$ cat src/rtl/rst_seq_pkg.sv
// Shared types and default constants for the staggered reset-release sequencer.
package rst_seq_pkg;

    // Sequencer states; the encoding is exported on state_o for debug.
    typedef enum logic [2:0] {
        ST_HOLD    = 3'd0,
        ST_RELEASE = 3'd1,
        ST_CHECK   = 3'd2,
        ST_RUN     = 3'd3,
        ST_FAIL    = 3'd4
    } state_e;

    localparam int unsigned DATA_W_DEFAULT   = 24;
    localparam logic [23:0] EXPECTED_DEFAULT = 24'hC0FFEE;

endpackage : rst_seq_pkg

$ cat src/rtl/rst_sync_n.sv
// Reset synchronizer: asserts asynchronously with rst_n, deasserts after
// SYNC_STAGES clock edges so downstream logic sees a clean release.
module rst_sync_n #(
    parameter int unsigned SYNC_STAGES = 2
) (
    input  logic clk,
    input  logic rst_n,
    output logic rst_sync_n
);

    logic [SYNC_STAGES-1:0] sync_q;

    // Shift a one in after rst_n rises; clear the whole chain on assertion.
    always_ff @(posedge clk or negedge rst_n) begin
        if (!rst_n) begin
            sync_q <= '0;
        end else begin
            sync_q <= {sync_q[SYNC_STAGES-2:0], 1'b1};
        end
    end

    assign rst_sync_n = sync_q[SYNC_STAGES-1];

endmodule : rst_sync_n

$ cat src/rtl/rst_seq_release.sv
// Staggered domain reset release with post-release result check.
// Optional build macro: RST_SEQ_ZERO_CHECK_EN -- while domain 0 is still in
// reset the result word must read zero, otherwise the sequence ends in FAIL.
module rst_seq_release
    import rst_seq_pkg::*;
#(
    parameter int unsigned       SYNC_STAGES    = 2,
    parameter int unsigned       NUM_DOMAINS    = 3,
    parameter int unsigned       STAGGER_CYCLES = 16,
    parameter int unsigned       DATA_W         = DATA_W_DEFAULT,
    parameter logic [DATA_W-1:0] EXPECTED       = DATA_W'(EXPECTED_DEFAULT),
    parameter int unsigned       CHECK_TIMEOUT  = 8
) (
    input  logic                   clk,
    input  logic                   rst_n,
    input  logic                   sw_rst_req,
    input  logic [DATA_W-1:0]      result_in,
    output logic [NUM_DOMAINS-1:0] dom_rst,
    output logic                   ready,
    output logic                   check_fail,
    output logic [2:0]             state_o
);

    localparam int unsigned CNT_W  = (STAGGER_CYCLES > 1) ? $clog2(STAGGER_CYCLES) : 1;
    localparam int unsigned IDX_W  = (NUM_DOMAINS > 1)    ? $clog2(NUM_DOMAINS)    : 1;
    localparam int unsigned TCNT_W = (CHECK_TIMEOUT > 1)  ? $clog2(CHECK_TIMEOUT)  : 1;

    logic                   rst_synced_n;
    logic                   zero_fail_c;

    state_e                 state_q,      state_d;
    logic [CNT_W-1:0]       cnt_q,        cnt_d;
    logic [IDX_W-1:0]       idx_q,        idx_d;
    logic [TCNT_W-1:0]      tcnt_q,       tcnt_d;
    logic [NUM_DOMAINS-1:0] dom_rst_q,    dom_rst_d;
    logic                   ready_q,      ready_d;
    logic                   check_fail_q, check_fail_d;

    rst_sync_n #(
        .SYNC_STAGES (SYNC_STAGES)
    ) u_rst_sync (
        .clk         (clk),
        .rst_n       (rst_n),
        .rst_sync_n  (rst_synced_n)
    );

`ifdef RST_SEQ_ZERO_CHECK_EN
    logic zero_err_q, zero_err_d;
    logic zero_now_c;

    assign zero_now_c  = (state_q == ST_RELEASE) && dom_rst_q[0] && (result_in != '0);
    assign zero_fail_c = zero_err_q | zero_now_c;

    // Remember any nonzero sample seen during the current release pass.
    always_comb begin
        zero_err_d = 1'b0;
        if (state_q == ST_RELEASE) begin
            zero_err_d = zero_err_q | zero_now_c;
        end
    end

    // Zero-check error flag register.
    always_ff @(posedge clk or negedge rst_n) begin
        if (!rst_n) begin
            zero_err_q <= 1'b0;
        end else begin
            zero_err_q <= zero_err_d;
        end
    end
`else
    assign zero_fail_c = 1'b0;
`endif

    // State and datapath registers; rst_n aborts any sequence in progress.
    always_ff @(posedge clk or negedge rst_n) begin
        if (!rst_n) begin
            state_q      <= ST_HOLD;
            cnt_q        <= '0;
            idx_q        <= '0;
            tcnt_q       <= '0;
            dom_rst_q    <= '1;
            ready_q      <= 1'b0;
            check_fail_q <= 1'b0;
        end else begin
            state_q      <= state_d;
            cnt_q        <= cnt_d;
            idx_q        <= idx_d;
            tcnt_q       <= tcnt_d;
            dom_rst_q    <= dom_rst_d;
            ready_q      <= ready_d;
            check_fail_q <= check_fail_d;
        end
    end

    // Next-state and registered-output logic.
    always_comb begin
        state_d      = state_q;
        cnt_d        = cnt_q;
        idx_d        = idx_q;
        tcnt_d       = tcnt_q;
        dom_rst_d    = dom_rst_q;
        ready_d      = ready_q;
        check_fail_d = check_fail_q;

        unique case (state_q)
            ST_HOLD: begin
                dom_rst_d = '1;
                ready_d   = 1'b0;
                if (rst_synced_n) begin
                    state_d = ST_RELEASE;
                    cnt_d   = '0;
                    idx_d   = '0;
                    tcnt_d  = '0;
                end
            end

            ST_RELEASE: begin
                if (cnt_q == CNT_W'(STAGGER_CYCLES - 1)) begin
                    cnt_d     = '0;
                    dom_rst_d = dom_rst_q & ~(NUM_DOMAINS'(1) << idx_q);
                    idx_d     = idx_q + IDX_W'(1);
                    if (idx_q == IDX_W'(NUM_DOMAINS - 1)) begin
                        idx_d  = '0;
                        tcnt_d = '0;
                        if (zero_fail_c) begin
                            state_d      = ST_FAIL;
                            dom_rst_d    = '1;
                            check_fail_d = 1'b1;
                        end else begin
                            state_d = ST_CHECK;
                        end
                    end
                end else begin
                    cnt_d = cnt_q + CNT_W'(1);
                end
            end

            ST_CHECK: begin
                // A match on the timeout cycle still counts as a pass.
                if (result_in == EXPECTED) begin
                    state_d = ST_RUN;
                    ready_d = 1'b1;
                    tcnt_d  = '0;
                end else if (tcnt_q == TCNT_W'(CHECK_TIMEOUT - 1)) begin
                    state_d      = ST_FAIL;
                    dom_rst_d    = '1;
                    check_fail_d = 1'b1;
                    tcnt_d       = '0;
                end else begin
                    tcnt_d = tcnt_q + TCNT_W'(1);
                end
            end

            ST_RUN: begin
                ready_d   = 1'b1;
                dom_rst_d = '0;
                if (sw_rst_req) begin
                    state_d   = ST_RELEASE;
                    dom_rst_d = '1;
                    ready_d   = 1'b0;
                    cnt_d     = '0;
                    idx_d     = '0;
                    tcnt_d    = '0;
                end
            end

            ST_FAIL: begin
                dom_rst_d    = '1;
                ready_d      = 1'b0;
                check_fail_d = 1'b1;
                if (sw_rst_req) begin
                    state_d = ST_RELEASE;
                    cnt_d   = '0;
                    idx_d   = '0;
                    tcnt_d  = '0;
                end
            end

            default: begin
                state_d   = ST_HOLD;
                dom_rst_d = '1;
                ready_d   = 1'b0;
                cnt_d     = '0;
                idx_d     = '0;
                tcnt_d    = '0;
            end
        endcase
    end

    assign dom_rst    = dom_rst_q;
    assign ready      = ready_q;
    assign check_fail = check_fail_q;
    assign state_o    = state_q;

endmodule : rst_seq_release

$ cat config.mk
export PLATFORM = ihp-sg13g2
export DESIGN_NAME = rst_seq_release
export DESIGN_NICKNAME = d
export VERILOG_FILES = /design/src/rtl/rst_seq_pkg.sv /design/src/rtl/rst_sync_n.sv /design/src/rtl/rst_seq_release.sv
export SDC_FILE = /design/constraint.sdc
export NUM_CORES = 1
export LEC_CHECK = 0
export CAP_MARGIN = 15
export CORE_MARGIN = 25
export CORE_UTILIZATION = 30
export DETAILED_ROUTE_END_ITERATION = 10
export DONT_BUFFER_PORTS = 1
export GPL_ROUTABILITY_DRIVEN = 0
export PLACE_DENSITY_LB_ADDON = 0.05
export SYNTH_ARGS = -nofsm -noshare
export SYNTH_HDL_FRONTEND = slang
export SYNTH_SLANG_ARGS = --single-unit
$ cat constraint.sdc
create_clock -name clk -period 1.35 [get_ports clk]
set_input_delay 0.135 -clock clk [delete_from_list [all_inputs] [get_ports clk]]
set_output_delay 0.135 -clock clk [all_outputs]
set_load 0.01 [all_outputs]
==> flow_summary.toml, run 1 <==
[critical_path]
arrival_ns = 1.28
start_kind = "flip-flop"
slowest_stage = "o21ai_1"
crit_chain = "nor2b_1 > nand2_1 > o21ai_1 > mux2_1"
worst_ep_required_time_ns = 1.42
crit_type = "reg2reg"
slowest_delay_ns = 0.27
crit_fanout = 8
worstSetupEndpointType = "flip-flop"

[sta]
hold_slack_ns = 0.0439
max-slew-margin-rel = 0.891
slew_viol_final = 0
hold_viol = 0
fin_worst_skew_ns = 0.00338
fin_tns_setup_ns = 0
tightestPinTransition_ns = 0.273
setup_viol = 0
period_share = 0.897
rsz0062_at_grt = "false"
timing.fmax_ghz = 0.826
period_needed_ns = 1.21
drv_fanout = 0

[clock_tree]
tritoncts = "built"
insertion_delay_ns = 0.19
numCtsBuffers = 5
hold_buffers = 0
cts_setup_buffers = 0
cts.clk_slew.worst_paths_ns = 0.04
post_cts_resize_count = 0
clock-sinks = 19
htree_levels = 2
cts_max_path_buffers = 2
clock-root-buffer = "buf_4"

[global_route]
grt_antenna_before_repair = 0
grt_overflow = 0
grt_max_degree = 20
grtUsageTotal = 0.0340
grt_pass1_wl_microns = 6470
grt_pass1_vias = 967

[floorplan]
placementRows = 20
die_x_microns = 130
initial_utilization = 0.318
die_area_sq_um = 16800
tapCellCount = 0
io_pins = 35
coreArea_sq_um = 5990
die_height_microns = 130

[worst_hold_path]
hp-class = "in2async"

[synthesis]
syn_nets = 150
synth-seq-area-share = 0.489
syn_area_sq_um = 1910
avgSynthCellArea_sq_um = 15.5
synthCells = 123
yosysWarnings = 1
synth_ff_type = "dfrbpq_1"
ys_types = 28
synth-seq-cells = 19

[finish]
layout-drive-gt1-share = 0.0667
synthToLayoutAreaGrowth_pct = 6.38
fin_nets = 163
n_fill_cell = 407
diodes = 0
instances_no_fill = 135

[routing]
drtPass1Iterations = 4
ant_nets = 0
vias_per_cell = 6.39
wl_microns = 3910
drcViolationCount = 0
dr_total_vias = 863
avgRoutedWirePerCell_microns = 29.0
drt_iter0_drc = 42

[power_and_ir_drop]
pwr-share-seq = 0.575
max-vdd-ir-drop_uv = 6390
p_comb_frac = 0.283
p_int_mw = 1.33
power_density_nw_per_um2 = 915
power_frac_clock = 0.142
power.total_mw = 1.85
power.leakage_nw = 252
p_sw_uw = 525
switching_share = 0.283

[job]
cap_violations = 0

[place]
hpwl_microns = 3100
dp.cells = 129
io_buffers = 0

[outcome]
status = "finished, final reports clean"
[synth_stat cells (2+ instances only)]
cell type	instances	area, sq um
or3_1	2	25.4
dfrbpq_1	19	931
nand2_1	10	72.6
nand2b_1	4	36.3
and2_1	4	36.3
or2_1	2	18.1
a21o_1	3	38.1
nand4_1	4	43.5
a21oi_1	5	45.4
o21ai_1	18	163
nor3_1	3	27.2
inv_1	10	54.4
a22oi_1	2	21.7
nand3_1	7	63.5
mux2_1	4	72.6
nor2b_1	5	45.4
nor2_1	10	72.6
[final timing paths]
path                       slack [ns]            startpoint                    to  depth (start not counted)
max in group asynchronous        1.28                 rst_n            dom_rst[1]                          0
min                              0.04                 rst_n             tcnt_q[0]                          0
max                              0.14            state_o[1]            dom_rst[2]                          4
max reg2reg                      0.14            state_o[1]            dom_rst[2]                          4
min in group clk                 0.19  u_rst_sync.sync_q[0]  u_rst_sync.sync_q[1]                          0
min reg2reg                      0.19  u_rst_sync.sync_q[0]  u_rst_sync.sync_q[1]                          0
[final cells by class]
cell class / instances / area (sq um) / area share
timing repair buffer: 8 / 59.9 / 0.0295
clock buffer: 5 / 72.6 / 0.0358
multi-input combinational: 91 / 896 / 0.442
tie: 1 / 7.26 / 0.00358
clock inverter: 1 / 5.44 / 0.00269
sequential: 19 / 931 / 0.459
inverter: 10 / 54.4 / 0.0269
[critical path, delay by kind of cell, from the launching register on]
family	cells	cell delay (ns)
compound gates	1	0.27
flops	1	0.26
mux	1	0.21
simple gates	2	0.35
[power by group through the flow]
stage          logic, mW  clock network, mW  registers [mW]
2_1_floorplan      0.396                  0            1.06
3_3_place_gp       0.527                  0            1.07
3_5_place_dp       0.527                  0            1.08
4_1_cts            0.533              0.275            1.07
5_1_grt            0.610              0.299            1.08
6_report           0.524              0.264            1.07
[flip-flops by register name, summed over array words and instances (netlist names)]
name,cells
cnt_q,4
tcnt_q,3
check_fail,1
ready,1
state_o,3
u_rst_sync.sync_q,2
dom_rst,3
idx_q,2
[cells by family (layout without fill, tap and decap cells)]
kind of cell           count (synthesis)  count (layout)  share of synthesized area
and+or+nand+nor                       58              58                      0.284
AOI/OAI and AO/OA                     29              29                      0.149
DFF                                   19              19                      0.489
buffers and inverters                 12              24                     0.0371
muxes                                  4               4                     0.0381
other                                  1               1                    0.00381
[cells in the final DEF, fill, tap and decap left out, types with 2 or more instances in the layout]
master / synthesis / final
dfrbpq_1: 19 / 19
o21ai_1: 18 / 18
inv_1: 10 / 11
nand2_1: 10 / 10
nor2_1: 10 / 10
nand3_1: 7 / 7
buf_1: 1 / 7
nor2b_1: 5 / 5
a21oi_1: 5 / 5
buf_4: 0 / 5
mux2_1: 4 / 4
nand4_1: 4 / 4
and2_1: 4 / 4
nand2b_1: 4 / 4
nor3_1: 3 / 3
a21o_1: 3 / 3
or3_1: 2 / 2
or2_1: 2 / 2
a22oi_1: 2 / 2
[layer usage]
metal	GRT usage	part of all wire	wire, microns
Metal3	0.0518	0.39	1540
Metal2	0.0882	0.60	2340
Metal5	0	0	0
Metal4	0	0.0092	36
[through the flow]
| step | cell area, sq um | worst slack [ns] | util |
|---|---|---|---|
| finish | 2030 | 0.139 | 0.338 |
| global route | 2030 | 0.00925 | 0.338 |
| CTS | 2030 | 0.142 | 0.338 |
| detailed placement | 1950 | 0.140 | 0.325 |
| global placement | 1950 | 0.161 | 0.325 |
| floorplan | 1910 | 0.228 | - |
Note: power is estimated with default switching activity, not from simulation.
==> inputs of run 2 (changes only) <==
Settings changed: ABC_AREA from default to 1, PLACE_DENSITY_LB_ADDON 0.05 to 0.1.
==> run 2 against run 1 <==
Compared with the run above:
- clock power about the same
- combinational power increased by 26%
- total power increased by 12%
- routed wire length increased by 1.2%
- final area increased by 4.7%
- largest cell class unchanged
- largest power group unchanged
- highest routed layer unchanged
==> flow_summary.toml, run 2 <==
[outcome]
status = "finished, final reports clean"

[critical_path]
slowest_delay_ns = 0.29
arrival_ns = 1.24
slowest_stage = "dfrbpq_1"
start_kind = "flip-flop"
crit_path_start = "state_o[2]"
ff2ff_path_depth = 7
crit_fanout = 6
crit_path_frequent_cell = "nand2_1"
crit_type = "reg2reg"
r2r_start = "state_o[2]"
worst_ep_required_time_ns = 1.43
reg2reg_slack_ns = 0.19
crit_chain = "nor3_2 > o21ai_1 > nand2_1 > nor3_1 > nand2_1 > nand2_1 > nand2_1"
timing.rr.end = "state_o[2]"
worstSetupEndpointType = "flip-flop"

[finish]
utilization = 0.328
fin_nets = 192
synthToLayoutAreaGrowth_pct = 4.56
regMostFlops = "cnt_q"
stdcell_area_sq_um = 2120
layout-drive-gt1-share = 0.110
largest_reg_flops = 4
final_cell_mix = "nand2_1 (44), inv_1 (24), dfrbpq_1 (19), nor2_1 (18), a21oi_1 (9)"
diodes = 0
layout_commonest_cell = "nand2_1"

[floorplan]
die_x_microns = 132
io_pins = 35
tapCellCount = 0
coreArea_sq_um = 6480
initial_utilization = 0.313
die_area_sq_um = 17500
die_height_microns = 132
placementRows = 21

[synthesis]
avgSynthCellArea_sq_um = 13.0
synth_most_common_cell = "nand2_1"
synth_ff_type = "dfrbpq_1"
ys_types = 20
synth_top_area_frac = 0.458
synth_top_cell_by_area = "dfrbpq_1"
ys_top_cells_by_area = "dfrbpq_1 (46%), nand2_1 (16%), nor2_1 (6.4%)"
synth_common_cells = "nand2_1 (44), inv_1 (23), dfrbpq_1 (19)"
yosysWarnings = 1
synthCells = 156
syn_area_sq_um = 2030
syn_nets = 183
synth-seq-area-share = 0.458
synth-seq-cells = 19

[place]
hpwl_microns = 3300
dp_slack_ns = 0.176
io_buffers = 0
placed_area_sq_um = 2040

[routing]
ant_nets = 0
dr_total_vias = 908
wl_metal2_microns = 2220
avgRoutedWirePerCell_microns = 24.1
vias_per_cell = 5.54
wl_metal3_microns = 1710
drcViolationCount = 0
wl_microns = 3960
drtPass1Iterations = 4
drt_iter0_drc = 32
metal4_length_microns = 27

[clock_tree]
tritoncts = "built"
clock-sinks = 19
post_cts_resize_count = 0
insertion_delay_ns = 0.19
cts.clk_slew.worst_paths_ns = 0.04
numCtsBuffers = 5
cts_setup_buffers = 0
hold_buffers = 0
cts_max_path_buffers = 2
htree_levels = 2
clock-root-buffer = "buf_4"

[sta]
period_needed_ns = 1.16
setup_viol = 0
hold_viol = 0
rsz0062_at_grt = "false"
period_share = 0.862
slew_viol_final = 0
fin_worst_skew_ns = 0.00560
drv_fanout = 0
timing.fmax_ghz = 0.859
fin_tns_setup_ns = 0
setup_slack_ns = 0.186
tightestPinTransition_ns = 0.224
max-slew-margin-rel = 0.910

[global_route]
grt_antenna_before_repair = 0
grtUsageTotal = 0.0322
grt_pass1_vias = 960
grt_max_degree = 20
grt_pass1_wl_microns = 6060
grt_overflow = 0

[worst_hold_path]
hp-class = "in2async"

[power_and_ir_drop]
max-vdd-ir-drop_uv = 6510
power_density_nw_per_um2 = 974
power.leakage_nw = 275

[job]
cap_violations = 0
[run 2: cell types whose count changed after synthesis, moves of 3 or more]
cell | before | now
nor2_1 | 10 | 18
o21ai_1 | 18 | 7
nor2b_1 | 5 | 2
nor2_2 | 0 | 3
inv_1 | 10 | 23
nand2_1 | 10 | 44
mux2_1 | 4 | 0
a21oi_1 | 5 | 9
and2_1 | 4 | 0
inv_4 | 0 | 3
[run 2: area by class of cell]
| type | count | area (sq um) |
|---|---|---|
| inverters | 28 | 172 |
| multi-input cells | 108 | 920 |
| clock buffers | 5 | 72.6 |
| clock inverters | 1 | 5.44 |
| tie cells | 1 | 7.26 |
| flip-flops and latches | 19 | 931 |
| repair buffers | 2 | 14.5 |
| fillers | 447 | 4350 |
[run 2: worst max path at each step]
stage | end | slack (ns)
after global routing | state_o[2] | 0.05
final | state_o[2] | 0.19
after CTS | state_o[2] | 0.16
after global placement | state_o[1] | 0.16
after detailed placement | state_o[2] | 0.18
after floorplan | tcnt_q[1] | 0.34
[run 2: metrics by stage]
stage                     cells  power (mW)  hold slack (ns)
final                       164        2.07           0.0411
after detailed placement    158        1.82            0.184
after global placement      158        1.82            0.191
after CTS                   164        2.09           0.0446
after floorplan             156        1.65            0.184
after global routing        164        2.23           0.0308
[run 2: kinds of logic after synthesis]
family,synth area share
and+or+nand+nor,0.362
other,0.00357
buffers and inverters,0.0849
DFF,0.458
AOI/OAI and AO/OA,0.0912
[run 2: layer usage]
metal / up-vias / track usage / share of wire
Metal1: 520 / - / -
Metal2: 382 / 0.0776 / 0.56
Metal3: 6 / 0.0537 / 0.43
Metal4: 0 / 0 / 0.0068
Metal5: - / 0 / 0
[run 2: power by group]
group / internal, mW / total [mW] / switching, mW
Combinational: 0.248 / 0.659 / 0.411
Sequential: 1.03 / 1.14 / 0.117
Clock: 0.138 / 0.265 / 0.126
[run 2: worst max-delay path: cells and delay by family (launching register included)]
kind | cells | cell delay, ns
DFF | 1 | 0.29
and+or+nand+nor | 6 | 0.65
AOI/OAI and AO/OA | 1 | 0.11
